<file path="config.mk">
export PLATFORM = ihp-sg13g2
export DESIGN_NAME = mmio_uart_tx
export DESIGN_NICKNAME = d
export VERILOG_FILES = /design/src/rtl/mmio_pkg.sv /design/src/rtl/sync_fifo.sv /design/src/rtl/mmio_uart_tx.sv
export SDC_FILE = /design/constraint.sdc
export NUM_CORES = 1
export LEC_CHECK = 0
export ABC_CLOCK_PERIOD_IN_PS = 2100
export BUFFER_PORTS_ARGS = -buffer_cell sg13g2_buf_2
export CAP_MARGIN = 20
export CELL_PAD_IN_SITES_DETAIL_PLACEMENT = 0
export CELL_PAD_IN_SITES_GLOBAL_PLACEMENT = 1
export CORE_MARGIN = 20
export CORE_UTILIZATION = 45
export DETAILED_ROUTE_END_ITERATION = 6
export PLACE_DENSITY = 0.81
export SLEW_MARGIN = 20
export SYNTH_ARGS = -nofsm -noshare
export SYNTH_HDL_FRONTEND = slang
export SYNTH_SLANG_ARGS = --single-unit
</file>
<file path="constraint.sdc">
create_clock -name clk -period 2.1 [get_ports clk]
set_clock_uncertainty 0.1 [all_clocks]
set_input_delay 0.42 -clock clk [delete_from_list [all_inputs] [get_ports clk]]
set_output_delay 0.42 -clock clk [all_outputs]
set_load 0.01 [all_outputs]
</file>
<file path="src/rtl/mmio_pkg.sv">
// ============================================================================
// Module : mmio_pkg
// Brief  : Shared constants, baud divisor helper and FSM state type for the
//          memory-mapped UART transmitter.
// Rev    : 1.0  initial release
// ============================================================================
`default_nettype none

package mmio_pkg;

    localparam logic [31:0] TX_ADDR    = 32'hFFFF_0000;
    localparam int          CLK_HZ     = 100_000_000;
    localparam int          BAUD       = 115200;
    localparam int          FIFO_DEPTH = 8;

    typedef enum logic [1:0] {
        IDLE  = 2'd0,
        START = 2'd1,
        DATA  = 2'd2,
        STOP  = 2'd3
    } uart_state_t;

    // Cycles per serial bit; integer truncation is intended.
    function automatic int calc_divisor(input int clk_hz, input int baud);
        return clk_hz / baud;
    endfunction

    localparam int DIVISOR = calc_divisor(CLK_HZ, BAUD);

endpackage

`default_nettype wire

</file>
<file path="src/rtl/sync_fifo.sv">
// ============================================================================
// Module : sync_fifo
// Brief  : Single-clock FIFO with show-ahead read data; a push into a full
//          FIFO is accepted only when a pop happens in the same cycle.
// Rev    : 1.0  initial release
// ============================================================================
`default_nettype none

module sync_fifo #(
    parameter int WIDTH = 8,
    parameter int DEPTH = 8
) (
    input  logic             clk,
    input  logic             reset,
    input  logic             push,
    input  logic             pop,
    input  logic [WIDTH-1:0] din,
    output logic [WIDTH-1:0] dout,
    output logic             full,
    output logic             empty
);

    localparam int          AW         = $clog2(DEPTH);
    localparam int          CW         = AW + 1;
    localparam logic [CW-1:0] FULL_COUNT = CW'(DEPTH);

    logic [WIDTH-1:0] r_mem [DEPTH];
    logic [AW-1:0]    r_rd_ptr;
    logic [AW-1:0]    r_wr_ptr;
    logic [CW-1:0]    r_count;
    logic             w_do_push;
    logic             w_do_pop;

    assign full      = (r_count == FULL_COUNT);
    assign empty     = (r_count == '0);
    assign w_do_pop  = pop && !empty;
    assign w_do_push = push && (!full || w_do_pop);
    assign dout      = r_mem[r_rd_ptr];

    always_ff @(posedge clk) begin
        if (w_do_push) begin
            r_mem[r_wr_ptr] <= din;
        end
    end

    // Pointers are AW bits wide, so they wrap modulo DEPTH on their own.
    always_ff @(posedge clk) begin
        if (reset) begin
            r_rd_ptr <= '0;
            r_wr_ptr <= '0;
            r_count  <= '0;
        end else begin
            if (w_do_push) begin
                r_wr_ptr <= r_wr_ptr + AW'(1);
            end
            if (w_do_pop) begin
                r_rd_ptr <= r_rd_ptr + AW'(1);
            end
            case ({w_do_push, w_do_pop})
                2'b10:   r_count <= r_count + CW'(1);
                2'b01:   r_count <= r_count - CW'(1);
                default: r_count <= r_count;
            endcase
        end
    end

endmodule

`default_nettype wire

</file>
<file path="src/rtl/mmio_uart_tx.sv">
// ============================================================================
// Module : mmio_uart_tx
// Brief  : Store-mapped UART transmitter: byte stores to TX_ADDR are queued in
//          a FIFO and serialised as 8N1 frames on a registered tx line.
// Rev    : 1.0  initial release
// ============================================================================
`default_nettype none

module mmio_uart_tx #(
    parameter logic [31:0] TX_ADDR    = mmio_pkg::TX_ADDR,
    parameter int          CLK_HZ     = mmio_pkg::CLK_HZ,
    parameter int          BAUD       = mmio_pkg::BAUD,
    parameter int          FIFO_DEPTH = mmio_pkg::FIFO_DEPTH
) (
    input  logic        clk,
    input  logic        reset,
    input  logic [31:0] value_from_alu,
    input  logic [31:0] data_to_write,
    input  logic        writting_to_mem,
    output logic        tx,
    output logic        fifo_full,
    output logic        tx_busy,
    output logic        overflow
);

    import mmio_pkg::*;

    localparam int BAUD_DIV = calc_divisor(CLK_HZ, BAUD);
    localparam int CNT_W    = (BAUD_DIV > 1) ? $clog2(BAUD_DIV) : 1;
    localparam logic [CNT_W-1:0] CNT_LAST = CNT_W'(BAUD_DIV - 1);

    uart_state_t      r_state;
    uart_state_t      w_next_state;
    logic             r_tx;
    logic [CNT_W-1:0] r_baud_cnt;
    logic [2:0]       r_bit_idx;
    logic [7:0]       r_shift;
    logic             r_overflow;

    logic             w_hit;
    logic             w_push;
    logic             w_pop;
    logic             w_bit_done;
    logic             w_tx_next;
    logic             w_shift_en;
    logic [7:0]       w_fifo_dout;
    logic             w_fifo_full;
    logic             w_fifo_empty;
    logic             w_unused_data;

    assign w_hit         = writting_to_mem && (value_from_alu == TX_ADDR);
    assign w_push        = w_hit && (!w_fifo_full || w_pop);
    assign w_bit_done    = (r_baud_cnt == CNT_LAST);
    assign w_unused_data = ^data_to_write[31:8];

    sync_fifo #(
        .WIDTH (8),
        .DEPTH (FIFO_DEPTH)
    ) u_fifo (
        .clk   (clk),
        .reset (reset),
        .push  (w_push),
        .pop   (w_pop),
        .din   (data_to_write[7:0]),
        .dout  (w_fifo_dout),
        .full  (w_fifo_full),
        .empty (w_fifo_empty)
    );

    always_ff @(posedge clk) begin
        if (reset) begin
            r_state <= IDLE;
        end else begin
            r_state <= w_next_state;
        end
    end

    always_comb begin
        w_next_state = r_state;
        case (r_state)
            IDLE:    if (!w_fifo_empty)                   w_next_state = START;
            START:   if (w_bit_done)                      w_next_state = DATA;
            DATA:    if (w_bit_done && r_bit_idx == 3'd7) w_next_state = STOP;
            STOP:    if (w_bit_done)                      w_next_state = IDLE;
            default:                                      w_next_state = IDLE;
        endcase
    end

    // w_tx_next is the line level for the cycle after this edge, so the
    // registered tx lines up exactly with the state it belongs to.
    always_comb begin
        w_pop      = 1'b0;
        w_shift_en = 1'b0;
        w_tx_next  = r_tx;
        case (r_state)
            IDLE: begin
                w_tx_next = 1'b1;
                if (!w_fifo_empty) begin
                    w_pop     = 1'b1;
                    w_tx_next = 1'b0;
                end
            end
            START: begin
                if (w_bit_done) begin
                    w_tx_next = r_shift[0];
                end
            end
            DATA: begin
                if (w_bit_done) begin
                    w_shift_en = 1'b1;
                    w_tx_next  = (r_bit_idx == 3'd7) ? 1'b1 : r_shift[1];
                end
            end
            STOP: begin
                if (w_bit_done) begin
                    w_tx_next = 1'b1;
                end
            end
            default: w_tx_next = 1'b1;
        endcase
    end

    always_ff @(posedge clk) begin
        if (reset) begin
            r_tx       <= 1'b1;
            r_baud_cnt <= '0;
            r_bit_idx  <= '0;
            r_shift    <= '0;
            r_overflow <= 1'b0;
        end else begin
            r_tx <= w_tx_next;

            if (r_state == IDLE || w_bit_done) begin
                r_baud_cnt <= '0;
            end else begin
                r_baud_cnt <= r_baud_cnt + CNT_W'(1);
            end

            if (w_pop) begin
                r_shift <= w_fifo_dout;
            end else if (w_shift_en) begin
                r_shift <= {1'b0, r_shift[7:1]};
            end

            if (w_pop) begin
                r_bit_idx <= '0;
            end else if (w_shift_en) begin
                r_bit_idx <= r_bit_idx + 3'd1;
            end

            if (w_hit && w_fifo_full && !w_pop) begin
                r_overflow <= 1'b1;
            end
        end
    end

    assign tx        = r_tx;
    assign fifo_full = w_fifo_full;
    assign tx_busy   = (r_state != IDLE) || !w_fifo_empty;
    assign overflow  = r_overflow;

endmodule

`default_nettype wire

</file>
==> results.md, run 1 <==
* Status: finished with violations
* Violated checks: fanout limit
* Setup CP Type: input pin to register
* Peak VDD IR at 0.00520 V
* Hold Crit Depth at 2
* Fmax at approximately 590 MHz
* Sink Count at a little over 100
* Critical Path Fanout Max at 8
* Hold crit path type: register to register
* CTS tree: built
* ANT cells at 0
* PostCTS Resize Cnt at 0
* Worst R2R Start: u_fifo.r_count[0]
* Vias in the first global route at roughly 3,700
* DIE AREA at about 34,000 um^2
* Tot GR Track Use at 0.0623
* Initial antenna violation count at 0
* Number of port buffers at between 40 and 50
* FF-to-FF End: u_fifo.r_mem[4][7]
* Die Y at 185 um
* Syn Area/Cell at 21.6 um^2
* Final setup violation count at 0
* Well tap count at 0
* Cell count of the worst reg-to-reg path at 6
* Slew Viols, Final at 0
* Share of cells above drive strength 1 at 0.148
* Hold Fails Final Rpt at 0
* Clock latency on the worst-skew pair at 0.29 ns
* I/O pins at 71
* Register-to-register setup slack at 0.48 ns
* Most common cell in the synthesized netlist: dfrbpq_1
* Setup TNS at 0 ns
* Pleak at 631 nW
* Actual slew at the worst max-slew pin at 0.307 ns
* Max-slew headroom at 0.878
* Starting DRC count in detailed routing at 140
* Core Area at 20,200 um^2
* PnR Total Power at between 5 and 6 mW
* ANT nets after route at 0
* Yosys top cell area share at 0.531
* Worst Path Arrival at approximately 1.8 ns
* Via count at between 3,000 and 4,000
* Final #Nets at ~650
* Vias per inst at between 5 and 6
* Pre-antenna DRT Iters at 6
* Total grt overflow at 0
* Reg clk slew, reported paths at ~0.030 ns
* Unrepaired setup endpoints after global routing: no
* Largest net degree at the start of global routing at 17
* Synth area leaders: dfrbpq_1 (53%), mux2_1 (14%), mux4_1 (6.5%)
* Min Tclk post-route at around 1.7 ns
* Post-CTS setup buffer count at 0
* Filler cells at 1,053
* Yosys cell types at 35
* P&R area growth vs syn at 18.5%
* Clk buf depth at 2
* Wire per inst at roughly 25 um
* Cts hold-fix bufs at 0
* Sequential area share after synthesis at 0.531
* DRT Wirelength at 15.0 mm
* Biggest area consumer among synthesized cells: dfrbpq_1
* Synthesis-stage register bit count at roughly 100
* Inserted Clock Buffers at 17
* Post-Synthesis Cells at 435
* Power density cells at 463 nW/um^2
* First-pass GRT wire length at 24.1 mm
* Root Driver: buf_8
* Crit start category: input pin
* Critical Path End Type: register
* DP Cell Count at 567
* Initial core utilization at 0.466
* Top FF cell, synth: dfrbpq_1
* Layout Cells excl Fill at 594
* Hold Startpoint: r_shift[7]
* Synth warn at 1
* Final instance area at roughly 11,000 um^2
* Post-synth top cells: dfrbpq_1 (102), mux2_1 (75), nor2_1 (29)
* Tcrit/Tclk final at 0.808
* Drc violations at 0
* CP required at about 2.2 ns
* Std cell rows at 37
* Die W at 185 um
* WHS Endpoint: r_shift[7]
* Gp weighted congestion at about 0.47
* DP Area at approximately 10,000 um^2
* Pins over their fanout limit at 1
* Max Cap Violations at 0
* Cell Area, Synth at 9410 um^2
* H-tree levels at 4
* Detailed Place HPWL at 11.0 mm
flip-flops by register name (all words and copies together), names as in the netlist, named ones only:
signal / count
overflow: 1
r_baud_cnt: 10
r_bit_idx: 3
r_shift: 8
r_state: 2
tx: 1
u_fifo.r_count: 4
u_fifo.r_mem: 64
u_fifo.r_rd_ptr: 3
u_fifo.r_wr_ptr: 3
layer usage:
layer	global-route usage	vias up	routed length, um
Metal3	0.0942	64	6160
Metal5	0	-	0
Metal4	0	0	291
Metal2	0.163	1543	8590
Metal1	-	1850	-
final cells by class:
cell class | instances | area [um^2] | share of cell area
tie cells | 102 | 740 | 0.0663
clock inverters | 10 | 54.4 | 0.00488
clock buffers | 17 | 749 | 0.0672
inverters | 12 | 65.3 | 0.00585
flip-flops and latches | 102 | 5000 | 0.448
repair buffers | 72 | 626 | 0.0561
multi-input cells | 279 | 3930 | 0.352
where the power goes:
group	total [mW]	internal (mW)	switching [mW]
combinational	0.621	0.338	0.283
sequential	2.81	2.74	0.0685
clock	1.73	1.15	0.581
worst max-delay path: stages:
cell     delay (ns)
buf_2          0.05
and4_1         0.17
and4_2         0.20
nand4_1        0.14
buf_1          0.21
nor4_2         0.15
buf_2          0.22
mux2_1         0.21
worst max path at each step:
| stage | startpoint | depth (start not counted) | end |
|---|---|---|---|
| CTS | value_from_alu[19] | 8 | u_fifo.r_mem[4][5] |
| global route | value_from_alu[19] | 8 | u_fifo.r_mem[1][4] |
| detailed placement | value_from_alu[19] | 8 | u_fifo.r_mem[4][7] |
| floorplan | value_from_alu[19] | 8 | u_fifo.r_mem[6][0] |
| global placement | value_from_alu[19] | 8 | u_fifo.r_mem[2][7] |
| finish | value_from_alu[19] | 8 | u_fifo.r_mem[4][7] |
layout by cell type, fill, tap and decap left out, types with 2 or more instances in the layout:
cell type,count
and2_1,9
or4_1,2
xor2_1,6
nor3_2,2
inv_1,22
buf_1,15
nor4_2,10
nor3_1,13
nor4_1,7
tiehi,102
buf_16,16
mux4_1,16
nand4_1,11
nand3_1,10
buf_2,57
or2_1,4
dfrbpq_1,102
and3_1,9
xnor2_1,10
a22oi_1,8
a21oi_1,9
nor2b_1,3
o21ai_1,8
and4_1,2
mux2_1,75
nand2b_1,4
nand2_1,27
nor2_1,29
cell families (layout without fill, tap and decap cells):
kind of cell,count (synthesis),after routing,synth area share
xor+xnor,16,16,0.0247
mux,91,91,0.209
compound gates,26,26,0.0271
flops,102,102,0.531
buf+inv,53,111,0.0515
other cells,1,102,0.000771
simple gates,146,146,0.156
metrics by stage:
step            util  setup WS, ns  hold WS, ns
5_1_grt        0.552         0.307        0.213
2_1_floorplan      -         0.394        0.173
4_1_cts        0.552         0.405        0.204
6_report       0.552         0.403        0.205
3_3_place_gp   0.512         0.141        0.191
3_5_place_dp   0.512         0.102        0.195
Power figures use the tool's default switching activity.
==> run 2: changes to the inputs <==
Settings changed: ABC_CLOCK_PERIOD_IN_PS 2100 to 1450, CORE_UTILIZATION 45 to 44, PLACE_DENSITY 0.81 to 0.82.
Clock period 2.1 ns to 1.45 ns, I/O delays scaled along.
==> run 2 against run 1 <==
Final area grew 2.5%. Final cell count up 2.5%. Combinational power increased by 66%. The run still ends with fanout limit unresolved. Count of clock-buffer cells in the layout stayed put. Worst setup slack got worse by 0.36 ns. Critical endpoint is now u_fifo.r_mem[1][5]. Sequential cell count is the same. Critical path type unchanged. Highest routed layer unchanged. Critical path depth is the same.
==> results.md, run 2 (synthesis gave the netlist of run 1 again) <==
* ANT cells at 0 (unchanged)
* CTS tree: built
* DP Area at 10,600 um^2 (+2.7%)
* Root Driver: buf_8
* Crit start category: input pin
* Sink Count at 102 (unchanged)
* CP required at 1.52 ns (-0.65 ns)
* Largest net degree at the start of global routing at 17 (unchanged)
* Pleak at 626 nW (-0.69%)
* Std cell rows at 37 (unchanged)
* DIE AREA at 34,700 um^2 (+1.8%)
* Reg clk slew, reported paths at 0.03 ns (about the same)
* Hold crit path type: input pin to register
* Slew Viols, Final at 0 (unchanged)
* Initial core utilization at 0.461 (-0.00460)
* Pre-antenna DRT Iters at 4 (-2)
* Clock Power Share at 0.331 (-0.005)
* Die Y at 186 um (+0.89%)
* Worst Path Arrival at 1.47 ns (-0.30 ns)
* Max FFs per register at 64 (unchanged)
* FF-to-FF End: u_fifo.r_mem[1][5]
* Share of cells above drive strength 1 at 0.154 (+0.00620)
* Register-to-register setup slack at 0.09 ns (-0.39 ns)
* Status: finished with violations
* Unrepaired setup endpoints after global routing: no
* Inserted Clock Buffers at 17 (unchanged)
* Critical Path End Type: register
* I/O pins at 71 (unchanged)
* Starting DRC count in detailed routing at 151 (+7.9%)
* Power density cells at 664 nW/um^2 (+44%)
* Flop pwr share at 0.533 (-0.011)
* WHS Endpoint: u_fifo.r_mem[1][7]
* First-pass GRT wire length at 25.0 mm (+3.7%)
* Actual slew at the worst max-slew pin at 0.346 ns (+0.0394 ns)
* Fmax at roughly 700 MHz
* Wire per inst at 26.0 um (+2.6%)
* Violated checks: fanout limit
* H-tree levels at 4 (unchanged)
* Worst R2R Start: r_state[1]
* Gp weighted congestion at 0.470 (-0.21%)
* DP Cell Count at 582 (+2.6%)
* Vias per inst at 5.68 (-2.3%)
* Hold Crit Depth at 2 (unchanged)
* Critical Path Fanout Max at 8 (unchanged)
* Final #Nets at 668 (+2.3%)
* Worst path cell trace: buf_2 -> and4_1 -> and4_2 -> nand4_1 -> buf_4 -> nor4_2 -> buf_8 -> mux2_1
* Setup CP Type: input pin to register
* Die W at 186 um (+0.89%)
* Post-layout util at 0.561 (+0.00833)
* Core Area at 20,400 um^2 (+1.0%)
* Cell count of the worst reg-to-reg path at 6 (unchanged)
* Via count at 3,462 (+0.14%)
* Commonest cells after routing, fill and taps aside: dfrbpq_1 (102), tiehi (102), mux2_1 (75)
* Slowest stage cell, crit path: and4_2
* Power Internal at 6.21 mW (+47%)
* Hold Fails Final Rpt at 0 (unchanged)
* Detailed Place HPWL at 11.5 mm (+5.4%)
* Total grt overflow at 0 (unchanged)
* Tot GR Track Use at 0.0646 (+0.00226)
* Layout Cells excl Fill at 609 (+2.5%)
* Vias in the first global route at 3,734 (+1.6%)
* Well tap count at 0 (unchanged)
* Net Sw Power at 1.39 mW (+49%)
* Peak VDD IR at 0.00625 V (+20%)
* Initial antenna violation count at 0 (unchanged)
* PostCTS Resize Cnt at 0 (unchanged)
* Clk buf depth at 2 (unchanged)
* Drc violations at 0 (unchanged)
* Largest regs: u_fifo.r_mem x64, r_baud_cnt x10, r_shift x8
* PnR Total Power at 7.60 mW (+47%)
* Post-CTS setup buffer count at 0 (unchanged)
* Final setup violation count at 0 (unchanged)
* Number of port buffers at 46 (unchanged)
* Max-slew headroom at 0.862 (-0.0157)
* Top reg by flops: u_fifo.r_mem
* Pins over their fanout limit at 1 (unchanged)
* Hold Startpoint: data_to_write[7]
* Final instance area at 11,400 um^2 (+2.5%)
* DRT Wirelength at 15.8 mm (+5.2%)
* Min Tclk post-route at between 1 and 1.5 ns
* Tcrit/Tclk final at 0.967
* Max Cap Violations at 0 (unchanged)
* ANT nets after route at 0 (unchanged)
* Clock latency on the worst-skew pair at 0.29 ns (about the same)
* Worst path max stage delay at 0.18 ns (-0.04 ns)
* Comb power frac at 0.136 (+0.016)
* Cts hold-fix bufs at 0 (unchanged)
* P&R area growth vs syn at 21.5%
* Worst setup path startpoint: value_from_alu[19]
* Switching power share of the total at 0.183 (+0.00240)
run 2: changes by cell type in the layout (fill, tap and decap cells not counted):
cell / previous run / this run
buf_1: 15 / 24
buf_2: 57 / 50
buf_8: 1 / 11
buf_4: 0 / 3
run 2: how the worst max path moves through the flow:
| stage | end | slack [ns] | cells past startpoint |
|---|---|---|---|
| 2_1_floorplan | u_fifo.r_mem[6][0] | -0.1 | 8 |
| 3_3_place_gp | u_fifo.r_mem[0][7] | -0.19 | 8 |
| 3_5_place_dp | u_fifo.r_mem[1][4] | -0.25 | 8 |
| 4_1_cts | u_fifo.r_mem[1][4] | 0.06 | 8 |
| 5_1_grt | fifo_full | 0.007 | 4 |
| 6_report | u_fifo.r_mem[1][5] | 0.05 | 8 |
run 2: worst max-delay path: cells and delay by family:
kind,cells,cell delay [ns]
AND/OR/NAND/NOR,4,0.65
buffers and inverters,3,0.35
multiplexers,1,0.17
run 2: metal layers:
layer	vias to the layer above	track usage	routed length (um)
Metal5	-	0	0
Metal4	0	0.000261	196
Metal3	54	0.0954	6370
Metal2	1525	0.171	9270
Metal1	1883	-	-
run 2: layout make-up:
cell class / instances / area, um^2
clock buffer: 17 / 749
clock inverter: 10 / 54.4
fill: 1074 / 8970
inverter: 12 / 65.3
multi-input combinational: 279 / 3930
sequential: 102 / 5000
tie: 102 / 740
timing repair buffer: 87 / 907
run 2: power groups by stage:
stage	Sequential, mW	Combinational, mW	Clock (mW)
2_1_floorplan	4.03	0.778	0
3_3_place_gp	4.08	1.01	0
3_5_place_dp	4.09	1.03	0
4_1_cts	4.05	1.03	2.57
5_1_grt	4.06	1.11	2.68
6_report	4.05	1.03	2.52
run 2: stage by stage:
step / setup TNS [ns] / hold WS (ns) / worst slack (ns)
after floorplan: -3.18 / 0.173 / -0.0955
after global placement: -11.51 / 0.194 / -0.188
after detailed placement: -14.10 / 0.205 / -0.247
after CTS: 0 / 0.122 / 0.0562
after global routing: 0 / 0.122 / 0.00743
final: 0 / 0.146 / 0.0480
==> run 3: changes to the inputs <==
Settings changed: SYNTH_HIERARCHICAL set to 1.
==> run 3 against run 2 <==
Combinational power shrank 90%. The run ends with fanout limit, setup timing unresolved. Final cell count is 8.2% higher. Worst hold slack worse by 0.0034 ns. Critical endpoint is now u_fifo/r_mem[2][7]. Sequential cell count unchanged. Final area is 3.6% higher. Critical path type is now register to register. Die area is 0.23% lower. Power decreased by 15%. Sequential power shrank 6.2%. Sequential share of layout area down 1.5 points. Global-route usage is 0.20 points lower. Non-clock buffer count is 36 higher.
==> results.md, run 3 <==
* DRT Wirelength at 15.9 mm (+0.68%)
* Cell Area, Synth at 9390 um^2 (-0.29%)
* Setup CP Type: register to register
* Hold crit path type: input pin to register
* Hold Fails Final Rpt at 0 (unchanged)
* Max FFs per register at 64 (unchanged)
* Gp weighted congestion at 0.475 (+1.1%)
* Share of cells above drive strength 1 at 0.173 (+0.0186)
* ANT cells at 0 (unchanged)
* Total grt overflow at 0 (unchanged)
* Sink Count at 102 (unchanged)
* H-tree levels at 4 (unchanged)
* Cts hold-fix bufs at 0 (unchanged)
* Yosys top cell area share at 0.532 (+0.00153)
* Net Sw Power at 0.931 mW (-33%)
* DR WL Metal3 at 7.10 mm (+12%)
* Largest net degree at the start of global routing at 17 (unchanged)
* Filler cells at 1,041 (-3.1%)
* Status: finished with violations
* Synth warn at 4 (+3)
* Critical Path End Type: register
* Root Driver: buf_8
* Pins over their fanout limit at 1 (unchanged)
* Max Cap Violations at 0 (unchanged)
* Commonest non-fill, non-tap cell in the layout: tiehi
* Register-to-register setup slack at -0.14 ns (-0.23 ns)
* Pleak at 602 nW (-3.9%)
* DIE AREA at 34,600 um^2 (-0.23%)
* Min Tclk post-route at 1.59 ns (+0.190 ns)
* Initial antenna violation count at 0 (unchanged)
* FF-to-FF End: u_fifo/r_mem[2][7]
* CTS tree: built
* Setup TNS at -6.65 ns (-6.65 ns)
* Biggest area consumer among synthesized cells: dfrbpq_1
* Commonest cells after routing, fill and taps aside: tiehi (102), dfrbpq_1 (99), mux2_1 (78)
* Post-Synthesis Cells at 427 (-1.8%)
* Vias in the first global route at 3,740 (+0.16%)
* Number of port buffers at 46 (unchanged)
* Inserted Clock Buffers at 17 (unchanged)
* Area of the multi-input gates at 4060 um^2 (+3.3%)
* Largest regs: u_fifo/r_mem x64, r_baud_cnt x10, r_shift x8
* Tot GR Track Use at 0.0626 (-0.00202)
* Drc violations at 0 (unchanged)
* WHS Endpoint: u_fifo/r_mem[7][3]
* Metal2 WL at 8.72 mm (-5.9%)
* First-pass GRT wire length at 24.7 mm (-1.4%)
* Hold Startpoint: data_to_write[3]
* Peak VDD IR at 0.00621 V (-0.63%)
* Final instance area at 11,800 um^2 (+3.6%)
* Core Area at 20,300 um^2 (-0.33%)
* CP required at 1.52 ns (about the same)
* Sequential area share after synthesis at 0.532 (+0.00153)
* Worst Path Arrival at 1.66 ns (+0.19 ns)
* Starting DRC count in detailed routing at 126 (-17%)
* Switching power share of the total at 0.144 (-0.0393)
* Die W at 186 um (-0.12%)
* Reg clk slew, reported paths at 0.03 ns (about the same)
* Die Y at 186 um (-0.12%)
* Max-slew headroom at 0.872 (+0.0103)
* Most common cell in the synthesized netlist: dfrbpq_1
* Final setup violation count at 70 (+70)
* Unrepaired setup endpoints after global routing: yes
* Via count at 3,554 (+2.7%)
* Final #Nets at 713 (+6.7%)
* Power Internal at 5.55 mW (-11%)
* Std cell rows at 37 (unchanged)
* Top FF cell, synth: dfrbpq_1
* ANT nets after route at 0 (unchanged)
* P&R area growth vs syn at 26.2%
* Register area at 5000 um^2 (+0.11%)
* Post-synth top cells: dfrbpq_1 (102), mux2_1 (78), nor2_1 (28)
* Fmax at 628 MHz (-12%)
* Metal4 WL post-DR at 112 um (-43%)
* Clock Power Share at 0.397 (+0.066)
* Actual slew at the worst max-slew pin at 0.320 ns (-0.0260 ns)
* Tcrit/Tclk final at 1.10 (+0.131)
* Top reg by flops: u_fifo/r_mem
* DP Area at 10,800 um^2 (+1.9%)
* Well tap count at 0 (unchanged)
* Critical Path Fanout Max at 8 (unchanged)
* Vias per inst at 5.39 (-5.1%)
* Initial core utilization at 0.462 (about the same)
* Wire per inst at 24.2 um (-7.0%)
* Slew Viols, Final at 0 (unchanged)
* Syn Area/Cell at 22.0 um^2 (+1.6%)
* Cell count of the worst reg-to-reg path at 12 (+6)
* Detailed Place HPWL at 11.4 mm (-0.93%)
* Worst R2R Start: u_fifo/r_count[0]
* Power density cells at 547 nW/um^2 (-18%)
* PnR Total Power at 6.48 mW (-15%)
* Violated checks: fanout limit, setup timing
* Clock latency on the worst-skew pair at 0.29 ns (about the same)
* Clk buf depth at 2 (unchanged)
* Pre-antenna DRT Iters at 4 (unchanged)
* Max layer used: Metal4
* Comb power frac at 0.016 (-0.120)
* Synthesis-stage register bit count at 102 (unchanged)
* Synth area leaders: dfrbpq_1 (53%), mux2_1 (15%), mux4_1 (6.5%)
* Yosys cell types at 41 (+17%)
* I/O pins at 71 (unchanged)
* Post-route setup slack at -0.142 ns (-0.190 ns)
* Crit start category: register
* Hold Crit Depth at 2 (unchanged)
* Flop pwr share at 0.587 (+0.054)
run 3: layer usage:
layer | vias to the layer above | track usage
Metal5 | - | 0
Metal4 | 0 | 0
Metal3 | 32 | 0.101
Metal2 | 1551 | 0.155
Metal1 | 1971 | -
run 3: worst max-delay path, cell delays in order, from the launching register on:
cell and delay, ns:
dfrbpq_2 0.19, or4_1 0.13, inv_2 0.05, inv_2 0.04, nand2_2 0.06, inv_4 0.04
nor2_2 0.03, nor3_2 0.17, nand2_1 0.12, buf_1 0.10, or4_1 0.21, buf_8 0.11
mux2_1 0.14
run 3: cell type report:
| class | instances | area share |
|---|---|---|
| inverters | 12 | 0.00628 |
| clock buffers | 22 | 0.0663 |
| tie cells | 102 | 0.0625 |
| clock inverters | 10 | 0.00459 |
| repair buffers | 123 | 0.0959 |
| flip-flops and latches | 102 | 0.422 |
| multi-input cells | 288 | 0.342 |
run 3: cells by family after synthesis:
logic type                Yosys count  share of synthesized area
AOI/OAI and AO/OA                  30                     0.0315
buffers and inverters              35                     0.0402
and+or+nand+nor                   149                      0.156
other                               2                    0.00155
muxes                              94                      0.216
xor gates and xnor gates           15                     0.0232
DFF                               102                      0.532
run 3: metrics by stage:
stage                     setup WS, ns   util  std cells  hold slack (ns)
after floorplan                 -0.301      -        527            0.193
after global placement          -0.352  0.533        610            0.179
after detailed placement        -0.399  0.533        610            0.193
after CTS                       -0.115  0.580        653            0.117
after global routing            -0.243  0.583        659            0.120
final                           -0.142  0.583        659            0.142
run 3: how the worst max path moves through the flow:
stage | start | endpoint | slack (ns) | cells after the start
floorplan | u_fifo/r_count[3] | u_fifo/r_mem[6][0] | -0.30 | 12
global placement | value_from_alu[23] | u_fifo/r_count[3] | -0.35 | 10
detailed placement | value_from_alu[23] | u_fifo/r_mem[0][0] | -0.40 | 9
CTS | u_fifo/r_count[2] | u_fifo/r_mem[2][4] | -0.12 | 12
global route | u_fifo/r_count[0] | u_fifo/r_mem[2][4] | -0.24 | 12
finish | u_fifo/r_count[0] | u_fifo/r_mem[2][7] | -0.14 | 12
run 3: timing repair:
action                                  CTS  global route
endpoints found under the setup margin   71            78
gates cloned                              0             0
setup buffers                            12             8
resized for setup                         9             3
pin swaps                                 9             9
run 3: power by group through the flow:
stage	logic (mW)	clock network (mW)	registers (mW)
after floorplan	0.0421	0	3.84
after global placement	0.0967	0	3.84
after detailed placement	0.0989	0	3.84
after CTS	0.0993	2.62	3.80
after global routing	0.118	2.73	3.80
final	0.104	2.57	3.80
